**src/rtl/ppu_sparse_drain.sv**
```systemverilog
// Post-processing drain: scans every accumulator entry, applies ReLU/shift/saturate
// and run-length encodes the result into (value, zero-run) pairs for the OARAM.
module ppu_sparse_drain #(
  parameter int BANK_COUNT  = 32,
  parameter int ENTRIES     = 128,
  parameter int ACC_WIDTH   = 24,
  parameter int INDEX_WIDTH = 4,
  parameter int RAM_WIDTH   = 10
) (
  input  logic                          i_clk,
  input  logic                          i_reset,
  input  logic                          i_start,
  input  logic [1:0]                    i_bitwidth,
  input  logic [4:0]                    i_quant_shift,
  output logic [$clog2(BANK_COUNT)-1:0] o_buffer_bank_read,
  output logic [$clog2(ENTRIES)-1:0]    o_buffer_bank_entry,
  output logic                          o_buffer_read_enable,
  input  logic [ACC_WIDTH-1:0]          i_buffer_data_read,
  output logic [7:0]                    o_oaram_value,
  output logic [INDEX_WIDTH-1:0]        o_oaram_index,
  output logic [RAM_WIDTH-1:0]          o_oaram_address,
  output logic                          o_oaram_write_enable,
  input  logic                          i_oaram_ready,
  output logic                          o_busy,
  output logic                          o_done,
  output logic [RAM_WIDTH:0]            o_write_count,
  output logic                          o_overflow
);

  localparam int BW = $clog2(BANK_COUNT);
  localparam int EW = $clog2(ENTRIES);
  localparam logic [BW-1:0]          LAST_BANK  = BW'(BANK_COUNT - 1);
  localparam logic [EW-1:0]          LAST_ENTRY = EW'(ENTRIES - 1);
  localparam logic [INDEX_WIDTH-1:0] RUN_MAX    = {INDEX_WIDTH{1'b1}};
  localparam logic [RAM_WIDTH:0]     CAP        = {1'b1, {RAM_WIDTH{1'b0}}};

  typedef enum logic [1:0] {
    ST_IDLE  = 2'd0,
    ST_SCAN  = 2'd1,
    ST_FLUSH = 2'd2,
    ST_DONE  = 2'd3
  } state_t;

  state_t                 r_state;
  state_t                 w_next_state;
  logic                   w_busy;
  logic                   w_done;
  logic                   r_busy;
  logic                   r_done;

  logic [BW-1:0]          r_bank;
  logic [EW-1:0]          r_entry;
  logic [1:0]             r_bw;
  logic [4:0]             r_shift;

  logic                   r_dv;
  logic                   r_hold_valid;
  logic [ACC_WIDTH-1:0]   r_hold_data;

  logic [INDEX_WIDTH-1:0] r_zrun;
  logic                   r_wr_en;
  logic [7:0]             r_value;
  logic [INDEX_WIDTH-1:0] r_index;
  logic [RAM_WIDTH:0]     r_wr_count;
  logic                   r_overflow;

  logic                   w_stall;
  logic                   w_wr_done;
  logic                   w_last_rd;
  logic                   w_rd_issue;
  logic                   w_start_ok;
  logic                   w_s1_valid;
  logic [ACC_WIDTH-1:0]   w_s1_data;
  logic [7:0]             w_q;
  logic                   w_emit;
  logic [RAM_WIDTH:0]     w_count_after;
  logic                   w_room;
  logic                   w_pipe_empty;

  // ReLU, arithmetic shift (operand is non-negative after ReLU), saturate to mode width
  function automatic logic [7:0] quantise(input logic [ACC_WIDTH-1:0] data,
                                          input logic [4:0]           shift,
                                          input logic [1:0]           bw);
    logic [ACC_WIDTH-1:0] v;
    logic [ACC_WIDTH-1:0] q;
    logic [7:0]           lim;
    if (data[ACC_WIDTH-1]) begin
      v = '0;
    end else begin
      v = data;
    end
    q = v >> shift;
    case (bw)
      2'b01:   lim = 8'd15;
      2'b10:   lim = 8'd3;
      default: lim = 8'd255;
    endcase
    if (q > ACC_WIDTH'(lim)) begin
      quantise = lim;
    end else begin
      quantise = q[7:0];
    end
  endfunction

  // A pending write that is not accepted freezes the whole pipeline
  assign w_stall       = r_wr_en & ~i_oaram_ready;
  assign w_wr_done     = r_wr_en & i_oaram_ready;
  assign w_last_rd     = (r_bank == LAST_BANK) && (r_entry == LAST_ENTRY);
  assign w_rd_issue    = (r_state == ST_SCAN) && !w_stall;
  assign w_start_ok    = i_start && (r_state == ST_IDLE);
  assign w_s1_valid    = (r_hold_valid | r_dv) & ~w_stall;
  assign w_s1_data     = r_hold_valid ? r_hold_data : i_buffer_data_read;
  assign w_q           = quantise(w_s1_data, r_shift, r_bw);
  assign w_emit        = w_s1_valid && ((w_q != 8'd0) || (r_zrun == RUN_MAX));
  assign w_count_after = r_wr_count + {{RAM_WIDTH{1'b0}}, w_wr_done};
  assign w_room        = (w_count_after < CAP);
  assign w_pipe_empty  = !r_dv && !r_hold_valid && !r_wr_en;

  // FSM state register plus registered busy/done
  always_ff @(posedge i_clk) begin
    if (i_reset) begin
      r_state <= ST_IDLE;
      r_busy  <= 1'b0;
      r_done  <= 1'b0;
    end else begin
      r_state <= w_next_state;
      r_busy  <= w_busy;
      r_done  <= w_done;
    end
  end

  // FSM next-state logic
  always_comb begin
    w_next_state = r_state;
    case (r_state)
      ST_IDLE: begin
        if (i_start) w_next_state = ST_SCAN;
        else         w_next_state = ST_IDLE;
      end
      ST_SCAN: begin
        if (w_rd_issue && w_last_rd) w_next_state = ST_FLUSH;
        else                         w_next_state = ST_SCAN;
      end
      ST_FLUSH: begin
        if (w_pipe_empty) w_next_state = ST_DONE;
        else              w_next_state = ST_FLUSH;
      end
      ST_DONE: w_next_state = ST_IDLE;
      default: w_next_state = ST_IDLE;
    endcase
  end

  // FSM outputs decoded from the next state so the registered copies align with it
  always_comb begin
    w_busy = 1'b0;
    w_done = 1'b0;
    case (w_next_state)
      ST_SCAN:  w_busy = 1'b1;
      ST_FLUSH: w_busy = 1'b1;
      ST_DONE: begin
        w_busy = 1'b1;
        w_done = 1'b1;
      end
      default: begin
        w_busy = 1'b0;
        w_done = 1'b0;
      end
    endcase
  end

  // Bank-major read address walk and configuration latch
  always_ff @(posedge i_clk) begin
    if (i_reset) begin
      r_bank  <= '0;
      r_entry <= '0;
      r_bw    <= 2'b00;
      r_shift <= 5'd0;
    end else if (w_start_ok) begin
      r_bank  <= '0;
      r_entry <= '0;
      r_bw    <= i_bitwidth;
      r_shift <= i_quant_shift;
    end else if (w_rd_issue) begin
      if (r_entry == LAST_ENTRY) begin
        r_entry <= '0;
        if (r_bank == LAST_BANK) r_bank <= '0;
        else                     r_bank <= r_bank + BW'(1'b1);
      end else begin
        r_entry <= r_entry + EW'(1'b1);
      end
    end
  end

  // Read-data valid tracking; data landing during a stall parks in the hold register
  always_ff @(posedge i_clk) begin
    if (i_reset) begin
      r_dv         <= 1'b0;
      r_hold_valid <= 1'b0;
      r_hold_data  <= '0;
    end else begin
      r_dv <= w_rd_issue;
      if (r_dv && w_stall) begin
        r_hold_valid <= 1'b1;
        r_hold_data  <= i_buffer_data_read;
      end else if (!w_stall) begin
        r_hold_valid <= 1'b0;
      end
    end
  end

  // Run-length encoder, OARAM write register and capacity tracking
  always_ff @(posedge i_clk) begin
    if (i_reset) begin
      r_zrun     <= '0;
      r_wr_en    <= 1'b0;
      r_value    <= 8'd0;
      r_index    <= '0;
      r_wr_count <= '0;
      r_overflow <= 1'b0;
    end else if (w_start_ok) begin
      r_zrun     <= '0;
      r_wr_en    <= 1'b0;
      r_wr_count <= '0;
      r_overflow <= 1'b0;
    end else begin
      if (w_wr_done) r_wr_count <= w_count_after;
      if (!w_stall) begin
        r_wr_en <= w_emit && w_room;
        if (w_emit && w_room) begin
          r_value <= w_q;
          r_index <= r_zrun;
        end
        if (w_emit && !w_room) r_overflow <= 1'b1;
      end
      // The run restarts after every emitted pair, even one dropped for lack of room
      if (w_s1_valid) begin
        if (w_emit) r_zrun <= '0;
        else        r_zrun <= r_zrun + INDEX_WIDTH'(1'b1);
      end
    end
  end

  assign o_buffer_bank_read   = r_bank;
  assign o_buffer_bank_entry  = r_entry;
  assign o_buffer_read_enable = w_rd_issue;
  assign o_oaram_value        = r_value;
  assign o_oaram_index        = r_index;
  assign o_oaram_address      = r_wr_count[RAM_WIDTH-1:0];
  assign o_oaram_write_enable = r_wr_en;
  assign o_busy               = r_busy;
  assign o_done               = r_done;
  assign o_write_count        = r_wr_count;
  assign o_overflow           = r_overflow;

endmodule

```
**config.mk**
```make
export PLATFORM = asap7
export DESIGN_NAME = ppu_sparse_drain
export DESIGN_NICKNAME = d
export VERILOG_FILES = /design/src/rtl/ppu_sparse_drain.sv
export SDC_FILE = /design/constraint.sdc
export NUM_CORES = 1
export LEC_CHECK = 0
export ABC_AREA = 1
export BUFFER_PORTS_ARGS = -buffer_cell BUFx2_ASAP7_75t_R
export CORE_MARGIN = 3
export CORE_UTILIZATION = 55
export CORNER = BC
export CTS_BUF_LIST = BUFx16f_ASAP7_75t_R
export CTS_CLUSTER_SIZE = 16
export DETAILED_ROUTE_END_ITERATION = 12
export PLACE_DENSITY = 0.89
export SLEW_MARGIN = 20
export SYNTH_ARGS = -nofsm -noshare
export SYNTH_HDL_FRONTEND = slang
export SYNTH_SLANG_ARGS = --single-unit
```
**constraint.sdc**
```tcl
# times in ps, capacitances in fF
create_clock -name i_clk -period 440 [get_ports i_clk]
set_input_delay 44 -clock i_clk [delete_from_list [all_inputs] [get_ports i_clk]]
set_output_delay 44 -clock i_clk [all_outputs]
set_load 0.5 [all_outputs]
```
==> flow_metrics.tcl, run 1 <==
set metrics [dict create \
    rows 46 \
    rsz0062_at_grt "false" \
    port_buffers 84 \
    cp-start-kind "flip-flop" \
    leakage_nw 60.0 \
    fp.dieW_um 18.8 \
    postRouteAntennaNets 0 \
    boundaryPins 85 \
    ir_worst_vdd_v 0.00418 \
    grt_pass1_vias 5885 \
    slew_headroom 0.542 \
    max_freq_mhz 2390 \
    synthAdderAreaFrac 0 \
    synth-compound-area-share 0.379 \
    multi_input_area_um2 56.6 \
    crit_type "reg2reg" \
    avgSynthCellArea_um2 0.116 \
    yosys.area.top_type "DFFHQNx1" \
    max_cap_viol_count 0 \
    synth_comb_area_leader "compound AO/OA/AOI/OAI gates" \
    drc 0 \
    hold_path_startpoint "i_quant_shift[0]" \
    pre_cts_ws_ps 30.5 \
    cp.arrival_ps 442 \
    dp_cells 904 \
    synth_area_um2 89.7 \
    power.density_nw_per_um2 9620 \
    finClkSkew_ps 7.34 \
    syn_inst 771 \
    crit_path_start "r_hold_valid$_SDFFE_PP0P_" \
    synth-simple-area-share 0.246 \
    ys.flop_type "DFFHQNx1" \
    n_antenna_cell 0 \
    dr.pass1.iters 4 \
    layout-drive-gt1-share 0.260 \
    end_kind "flip-flop" \
    initial_core_util 0.567 \
    area_delta_synth_final_pct 10.2 \
    regArea_um2 22.8 \
    clk_latency_ps 42 \
    dieArea_um2 352 \
    root_buffer "BUFx16f" \
    drt_iter0_markers 207 \
    ys_seq_area_frac 0.253 \
    synth_cell_types 34 \
    place_congestion 0.595 \
    report.power.total_mw 0.951 \
    utilization 0.625 \
    cts-buffers-inserted 9 \
    final.setup.tns_ps 0 \
    vias 6462 \
    clk_pin_slew_ps 9 \
    min_period_over_period 0.951 \
    synth_fp_nets 806 \
    vias_per_cell 7.02 \
    setup_ws_ps 21.6 \
    cts.path.max_buffers 2 \
    wirelength_um 1780 \
    r2r-start "r_hold_valid$_SDFFE_PP0P_" \
    ctsResizeCount 0 \
    grt_overflow_total 0 \
    chipHeight_um 18.8 \
    tightest_slew_ps 146 \
    routedWlPerCell_um 1.93 \
    ys_ff_latch 78 \
    yosys_warnings 1 \
    synth_top_area_share 0.253 \
    synth_common_cells "OAI21x1, AOI21x1, INVx1" \
    synth_xor_area_frac 0.00536 \
    hold_path_class "in2reg" \
    grt_max_degree 49 \
    drv_slew 0 \
    nFillCells 774 \
    dp.final_hpwl_um 1450 \
    finish.net_count 858 \
    core_um2 158 \
    cts_tree "done" \
    grt_pass1_wl_um 2860 \
    finalSetupViolations 0 \
    cp_max_fo 33 \
    cp.required_ps 464 \
    synth_area_leaders "DFFHQNx1, OAI21x1, AOI21x1, NOR2x1, NAND2x1" \
    fin_crit_ps 418 \
    clock_sinks 78 \
    outcome "finished clean" \
    track_usage 0.0625 \
    cts_setup_buffers 0 \
    async_flop_share 0 \
    post-synth-top-count-cell "OAI21x1" \
    hold_viol_final 0 \
    ctsHoldBuffers 0 \
    final_cells 920 \
    htree_levels 3 \
]
## layer usage
metal	share of wire	wire, um	vias up	GRT usage
M7	0	0	-	0
M6	0	0	0	0
M5	0.048	86	0	0.0219
M4	0.095	168	77	0.0234
M3	0.51	902	310	0.129
M2	0.35	618	3422	0.128
M1	-	-	2653	-
## power breakdown
part / total [mW] / switching, mW / internal, mW
Clock: 0.405 / 0.132 / 0.273
Sequential: 0.280 / 0.00342 / 0.277
Combinational: 0.266 / 0.175 / 0.0907
## cell type report
cell class	instances	share of cell area
multi-input combinational	532	0.572
sequential	78	0.230
timing repair buffer	98	0.0761
inverter	104	0.0466
clock buffer	13	0.0422
tap	92	0.0271
clock inverter	3	0.00560
## placed cells by master, fill, tap and decap left out, drive strengths merged, types with 20 or more instances in the layout
cell	instances
INV	106
NAND2	72
BUF	111
AND2	22
AND3	29
NAND3	20
OA21	38
NOR2	76
OA211	26
DFFHQN	78
AO21	27
AOI21	100
OAI21	105
## flip-flops by register name, summed over array words and instances (netlist names)
signal,cells
o_buffer_bank_entry,7
o_done,1
o_oaram_value,8
r_dv,1
r_shift,5
r_state,2
o_write_count,11
r_hold_valid,1
r_hold_data,24
o_buffer_bank_read,5
r_zrun,4
r_bw,2
o_overflow,1
o_busy,1
o_oaram_write_enable,1
o_oaram_index,4
## cell families (layout without fill, tap and decap cells)
| logic type | count (synthesis) | count (layout) |
|---|---|---|
| DFF | 78 | 78 |
| buffers and inverters | 161 | 218 |
| xor gates and xnor gates | 3 | 3 |
| and+or+nand+nor | 228 | 228 |
| AOI/OAI and AO/OA | 301 | 301 |
## stage by stage
step           hold WS, ps  instance area (um^2)
2_1_floorplan         40.9                  89.7
3_3_place_gp          41.5                  94.1
3_5_place_dp          41.8                  94.1
4_1_cts               18.6                  98.9
5_1_grt               16.8                  98.9
6_report              18.7                  98.9
## path summary, 6_finish.rpt
path	end	slack (ps)	cells after the start
max reg2reg	o_oaram_value[1]$_SDFFE_PP0P_	22	20
max	o_oaram_value[1]$_SDFFE_PP0P_	22	20
min	r_shift[0]$_SDFFE_PP0P_	19	2
min reg2reg	o_buffer_bank_entry[2]$_SDFFE_PP0P_	42	1
## worst max-delay path, stage by stage (launching register included)
cell	delay, ps
DFFHQNx2	55
BUFx6f	27
BUFx3	30
NOR2x1	11
AOI21x1	11
OAI21x1	15
AOI21x1	11
OAI21x1	22
AOI21x1	16
INVx1	10
AOI21x1	8
NAND2x1	10
OAI21x1	9
NAND2x1	20
NOR2x2	20
AO21x2	28
INVx2	7
AOI21x1	15
NAND2x2	29
OAI21x1	14
AOI21x1	10
No activity file was read; power rests on OpenSTA's default activity.
==> run 2, diff against run 1 <==
Settings changed: ABC_AREA 1 to not set, CORE_MARGIN 3 to 0.75.
==> run 2 against run 1 <==
  * First-iteration DRC count is 45% higher
  * Sequential cell count is the same
  * Via count increased by 1.8%
  * Global-route usage grew 5.5 points
  * Power decreased by 14%
  * Cell count shrank 9.8%
  * Largest cell class unchanged
==> flow_metrics.tcl, run 2 <==
set metrics [dict create \
    fin_crit_ps 414 \
    syn_inst 685 \
    min_period_over_period 0.940 \
    drv_slew 0 \
    rows 44 \
    tightest_slew_ps 175 \
    synth_area_um2 79.4 \
    ctsHoldBuffers 0 \
    grt_overflow_total 0 \
    drc 0 \
    ys_seq_area_frac 0.286 \
    synth_area_leaders "DFFHQNx1, OA211x2, NAND2x1, AND3x1, OR3x1" \
    synth_common_cells "INVx1, DFFHQNx1, NAND2x1" \
    fp.dieW_um 13.5 \
    largest_reg_flops 24 \
    finalSetupViolations 0 \
    cp.arrival_ps 447 \
    hold_path_class "in2reg" \
    root_buffer "BUFx16f" \
    yosys_warnings 1 \
    synth_cell_types 47 \
    finish.net_count 772 \
    ys.flop_type "DFFHQNx1" \
    dp.final_hpwl_um 1290 \
    layout_commonest_cell "INVx1" \
    grt_pass1_wl_um 2760 \
    chipHeight_um 13.5 \
    grt_pass1_vias 6021 \
    cp-start-kind "flip-flop" \
    vias_per_cell 7.93 \
    yosys.area.top_type "DFFHQNx1" \
    setup_ws_ps 26.3 \
    clock_sinks 78 \
    async_flop_share 0 \
    synth_top_area_share 0.286 \
    final.setup.tns_ps 0 \
    initial_core_util 0.558 \
    avgSynthCellArea_um2 0.116 \
    hold_viol_final 0 \
    max_cap_viol_count 0 \
    dr.pass1.iters 4 \
    synth_xor_area_frac 0.0143 \
    pre_cts_ws_ps 29.6 \
    synth-compound-area-share 0.244 \
    cts.path.max_buffers 2 \
    max_freq_mhz 2420 \
    htree_levels 3 \
    dieArea_um2 183 \
    grt_max_degree 44 \
    clk_latency_ps 40 \
    cts_tree "done" \
    cp.required_ps 473 \
    cts_setup_buffers 0 \
    wirelength_um 1750 \
    core_um2 142 \
    post-synth-top-count-cell "INVx1" \
    ir_worst_vdd_v 0.00330 \
    rsz0062_at_grt "false" \
    vias 6580 \
    layout_common_cells "INVx1, BUFx2, DFFHQNx1" \
    postRouteAntennaNets 0 \
    synth_fp_nets 720 \
    power.density_nw_per_um2 9230 \
    cp_max_fo 17 \
    end_kind "flip-flop" \
    leakage_nw 59.3 \
    port_buffers 84 \
    report.power.total_mw 0.818 \
    routedWlPerCell_um 2.10 \
    place_congestion 0.611 \
    n_antenna_cell 0 \
    ys_ff_latch 78 \
    cts-buffers-inserted 9 \
    clk_pin_slew_ps 11 \
    outcome "finished clean" \
    regMostFlops "r_hold_data" \
    finClkSkew_ps 4.36 \
    synthAdderAreaFrac 0 \
    area_delta_synth_final_pct 11.6 \
    crit_type "reg2reg" \
    slew_headroom 0.453 \
    synth-simple-area-share 0.348 \
    synth_comb_area_leader "simple AND/OR/NAND/NOR gates" \
    layout-drive-gt1-share 0.365 \
    track_usage 0.117 \
    boundaryPins 85 \
    ctsResizeCount 0 \
    drt_iter0_markers 300 \
]
run 2: cell types whose count changed in the layout (fill, tap and decap cells not counted), sizes merged, moves of 22 or more:
cell,delta
AND4,+22
OR4,+23
OR2,+29
NOR2,-47
AOI21,-95
OA211,+30
OR3,+47
OAI21,-91
run 2: path summary, 6_finish.rpt:
kind                                start                             to  slack, ps  cells past startpoint
setup reg to reg  r_shift[0]$_SDFFE_PP0P_  o_oaram_index[2]$_SDFFE_PP0P_         26                     12
setup / recovery  r_shift[0]$_SDFFE_PP0P_  o_oaram_index[2]$_SDFFE_PP0P_         26                     12
hold reg to reg   o_overflow$_SDFFE_PP0P_        o_overflow$_SDFFE_PP0P_         39                      1
hold / removal                    i_reset  o_oaram_value[2]$_SDFFE_PP0P_         24                      2
run 2: worst max-delay path, stage by stage, from the launching register on:
cell      delay [ps]
DFFHQNx1          64
BUFx3             35
NAND2x1           28
OR3x1             18
AND4x1            37
AOI211x1          21
OR4x1             31
AO211x2           22
AOI211x1          11
OA211x2           26
AND4x2            52
NOR2x2            26
OA211x2           29
run 2: kinds of logic (layout without fill, tap and decap cells):
group	count (synthesis)	count (layout)
compound gates	160	160
xor+xnor	7	7
simple gates	295	295
buf+inv	145	202
flops	78	78
run 2: stage by stage:
| step | hold slack (ps) | util | instances | instance area [um^2] |
|---|---|---|---|---|
| 5_1_grt | 23.6 | 0.623 | 830 | 88.7 |
| 3_3_place_gp | 36.4 | 0.594 | 814 | 84.5 |
| 2_1_floorplan | 35.2 | - | 685 | 79.4 |
| 4_1_cts | 23.4 | 0.623 | 830 | 88.7 |
| 3_5_place_dp | 38.1 | 0.594 | 814 | 84.5 |
| 6_report | 24.4 | 0.623 | 830 | 88.7 |
run 2: metal layers:
layer,track usage,wire (um),up-vias
M1,-,-,2535
M2,0.259,592,3366
M3,0.237,861,574
M4,0.0326,219,103
M5,0.0411,72,2
M6,0,0,0
M7,0,0,-
run 2: cell type report:
type / count / area (um^2)
clock inverter: 5 / 0.612
tap: 88 / 2.57
fill: 713 / 53.7
multi-input combinational: 462 / 48.1
clock buffer: 11 / 3.53
inverter: 92 / 4.08
timing repair buffer: 94 / 7.00
sequential: 78 / 22.7
run 2: where the power goes:
part           total (mW)  leakage [nW]  internal, mW  switching (mW)
clock network       0.360          3.88         0.232           0.128
registers           0.287          12.8         0.278         0.00934
logic               0.171          42.6        0.0842          0.0870
==> run 3, diff against run 2 <==
Clock period 440 ps to 500 ps, I/O delays scaled along.
==> run 3 against run 2 <==
  * Critical path depth fell by 1
  * Core utilization shrank 0.24 points
  * Design area down 0.38%
  * First-iteration DRC count decreased by 15%
  * Combinational power shrank 12%
  * Clock skew shrank 0.15 ps
  * Sequential share of layout area increased by 0.097 points
  * Cell count fell by 0.48%
  * Clock power decreased by 8.9%
  * Wire length down 3.5%
  * Non-clock buffer count is 3 lower
  * Sequential power is 12% lower
  * Largest cell class unchanged
==> flow_metrics.tcl, run 3 (same netlist as run 2, synthesis figures left out) <==
set metrics [dict create \
    slew_headroom 0.466 \
    cts_tree "done" \
    ctsResizeCount 0 \
    utilization 0.620 \
    cp.required_ps 534 \
    r2r_slack_ps 84 \
    initial_core_util 0.558 \
    whs_path_depth 2 \
    m2_length_um 573 \
    final_cells 826 \
    cp-start-kind "flip-flop" \
    finalSetupViolations 0 \
    clk_pin_slew_ps 10 \
    ir_worst_vdd_v 0.00300 \
    port_buffers 84 \
    min_period_over_period 0.832 \
    r2r_end "o_oaram_index[2]$_SDFFE_PP0P_" \
    chipHeight_um 13.5 \
    grt_max_degree 44 \
    regArea_um2 22.7 \
    cpMaxStageDelayCell "DFFHQNx1" \
    fin_crit_ps 416 \
    wirelength_um 1690 \
    cp.arrival_ps 450 \
    n_antenna_cell 0 \
    layout-drive-gt1-share 0.360 \
    cp_max_fo 17 \
    largest_reg_flops 24 \
    postRouteAntennaNets 0 \
    rows 44 \
    vias_per_cell 7.95 \
    cts-buffers-inserted 9 \
    tightest_slew_ps 171 \
    area_delta_synth_final_pct 11.2 \
    htree_levels 3 \
    max_freq_mhz 2400 \
    final.setup.tns_ps 0 \
    r2r-start "r_shift[0]$_SDFFE_PP0P_" \
    grt_overflow_total 0 \
    nFillCells 670 \
    drc 0 \
    slowest_delay_ps 74 \
    pre_cts_ws_ps 68.0 \
    layout_commonest_cell "INVx1" \
    m4_wirelength_um 213 \
    clock_sinks 78 \
    finish.net_count 769 \
    grt_pass1_wl_um 2720 \
    cts_setup_buffers 0 \
    finClkSkew_ps 4.21 \
    cp_common_cell "OA211x2" \
    ctsHoldBuffers 0 \
    dp_cells 811 \
    route.m3.wl_um 829 \
    track_usage 0.114 \
    hold_viol_final 0 \
    routedWlPerCell_um 2.04 \
    crit_type "reg2reg" \
    r2r_cells 11 \
    vias 6569 \
    fp.dieW_um 13.5 \
    post_dp_cell_area_um2 84.3 \
    hold_path_startpoint "i_reset" \
    grt_pass1_vias 5997 \
    rsz0062_at_grt "false" \
    crit_path_start "r_shift[0]$_SDFFE_PP0P_" \
    place_congestion 0.635 \
    dp.final_hpwl_um 1270 \
    end_kind "flip-flop" \
    layout_common_cells "INVx1, BUFx2, DFFHQNx1" \
    boundaryPins 85 \
    multi_input_area_um2 48.1 \
    root_buffer "BUFx16f" \
    hold_end "o_oaram_value[2]$_SDFFE_PP0P_" \
    stdcell_area_um2 88.3 \
    regMostFlops "r_hold_data" \
    dr.pass1.iters 4 \
    cts.path.max_buffers 2 \
    drv_slew 0 \
    hold_path_class "in2reg" \
    path_cells "INVx2 -> AND2x4 -> AO32x1 -> OR3x1 -> OA211x2 -> OA21x2 -> NOR2x1 -> AND5x2 -> AND4x2 -> NOR2x2 -> OA211x2" \
    drt_iter0_markers 256 \
    setup_ws_ps 83.8 \
    clk_latency_ps 39 \
    power.density_nw_per_um2 8260 \
    core_um2 142 \
    max_cap_viol_count 0 \
    outcome "finished clean" \
    leakage_nw 59.2 \
    dieArea_um2 183 \
]
## run 3: layout make-up
class / count / area share
inverters: 92 / 0.0462
clock buffers: 12 / 0.0436
multi-input cells: 462 / 0.545
flip-flops and latches: 78 / 0.257
clock inverters: 3 / 0.00248
repair buffers: 91 / 0.0763
well taps: 88 / 0.0290
## run 3: report_power, final
part           internal (mW)  total, mW  switching [mW]
Sequential             0.245      0.252         0.00769
Clock                  0.220      0.328           0.108
Combinational         0.0740      0.150          0.0760
Total                  0.538      0.730           0.192
## run 3: worst max-delay path, delay by kind of cell (launching register included)
family	cells	cell delay, ps
compound gates	4	109
buf+inv	1	40
flops	1	74
simple gates	6	179
## run 3: stage by stage
stage | power [mW] | hold slack (ps)
2_1_floorplan | 0.387 | 35.2
6_report | 0.730 | 28.0
5_1_grt | 0.744 | 29.2
4_1_cts | 0.730 | 28.2
3_3_place_gp | 0.404 | 36.4
3_5_place_dp | 0.406 | 37.1
## run 3: how the worst max path moves through the flow
stage                               endpoint  slack [ps]  cells after the start
2_1_floorplan         r_zrun[0]$_SDFFE_PP0P_         150                     13
3_3_place_gp   o_oaram_value[1]$_SDFFE_PP0P_          75                     12
3_5_place_dp   o_oaram_value[1]$_SDFFE_PP0P_          68                     12
4_1_cts        o_oaram_value[1]$_SDFFE_PP0P_          93                     11
5_1_grt        o_oaram_index[0]$_SDFFE_PP0P_          78                     11
6_report       o_oaram_index[2]$_SDFFE_PP0P_          84                     11
## run 3: per-layer routing
metal	vias up	track usage	share of wire
M7	-	0	0
M2	3337	0.254	0.34
M1	2528	-	-
M6	0	0	0
M5	0	0.0395	0.040
M4	109	0.0310	0.13
M3	595	0.227	0.49
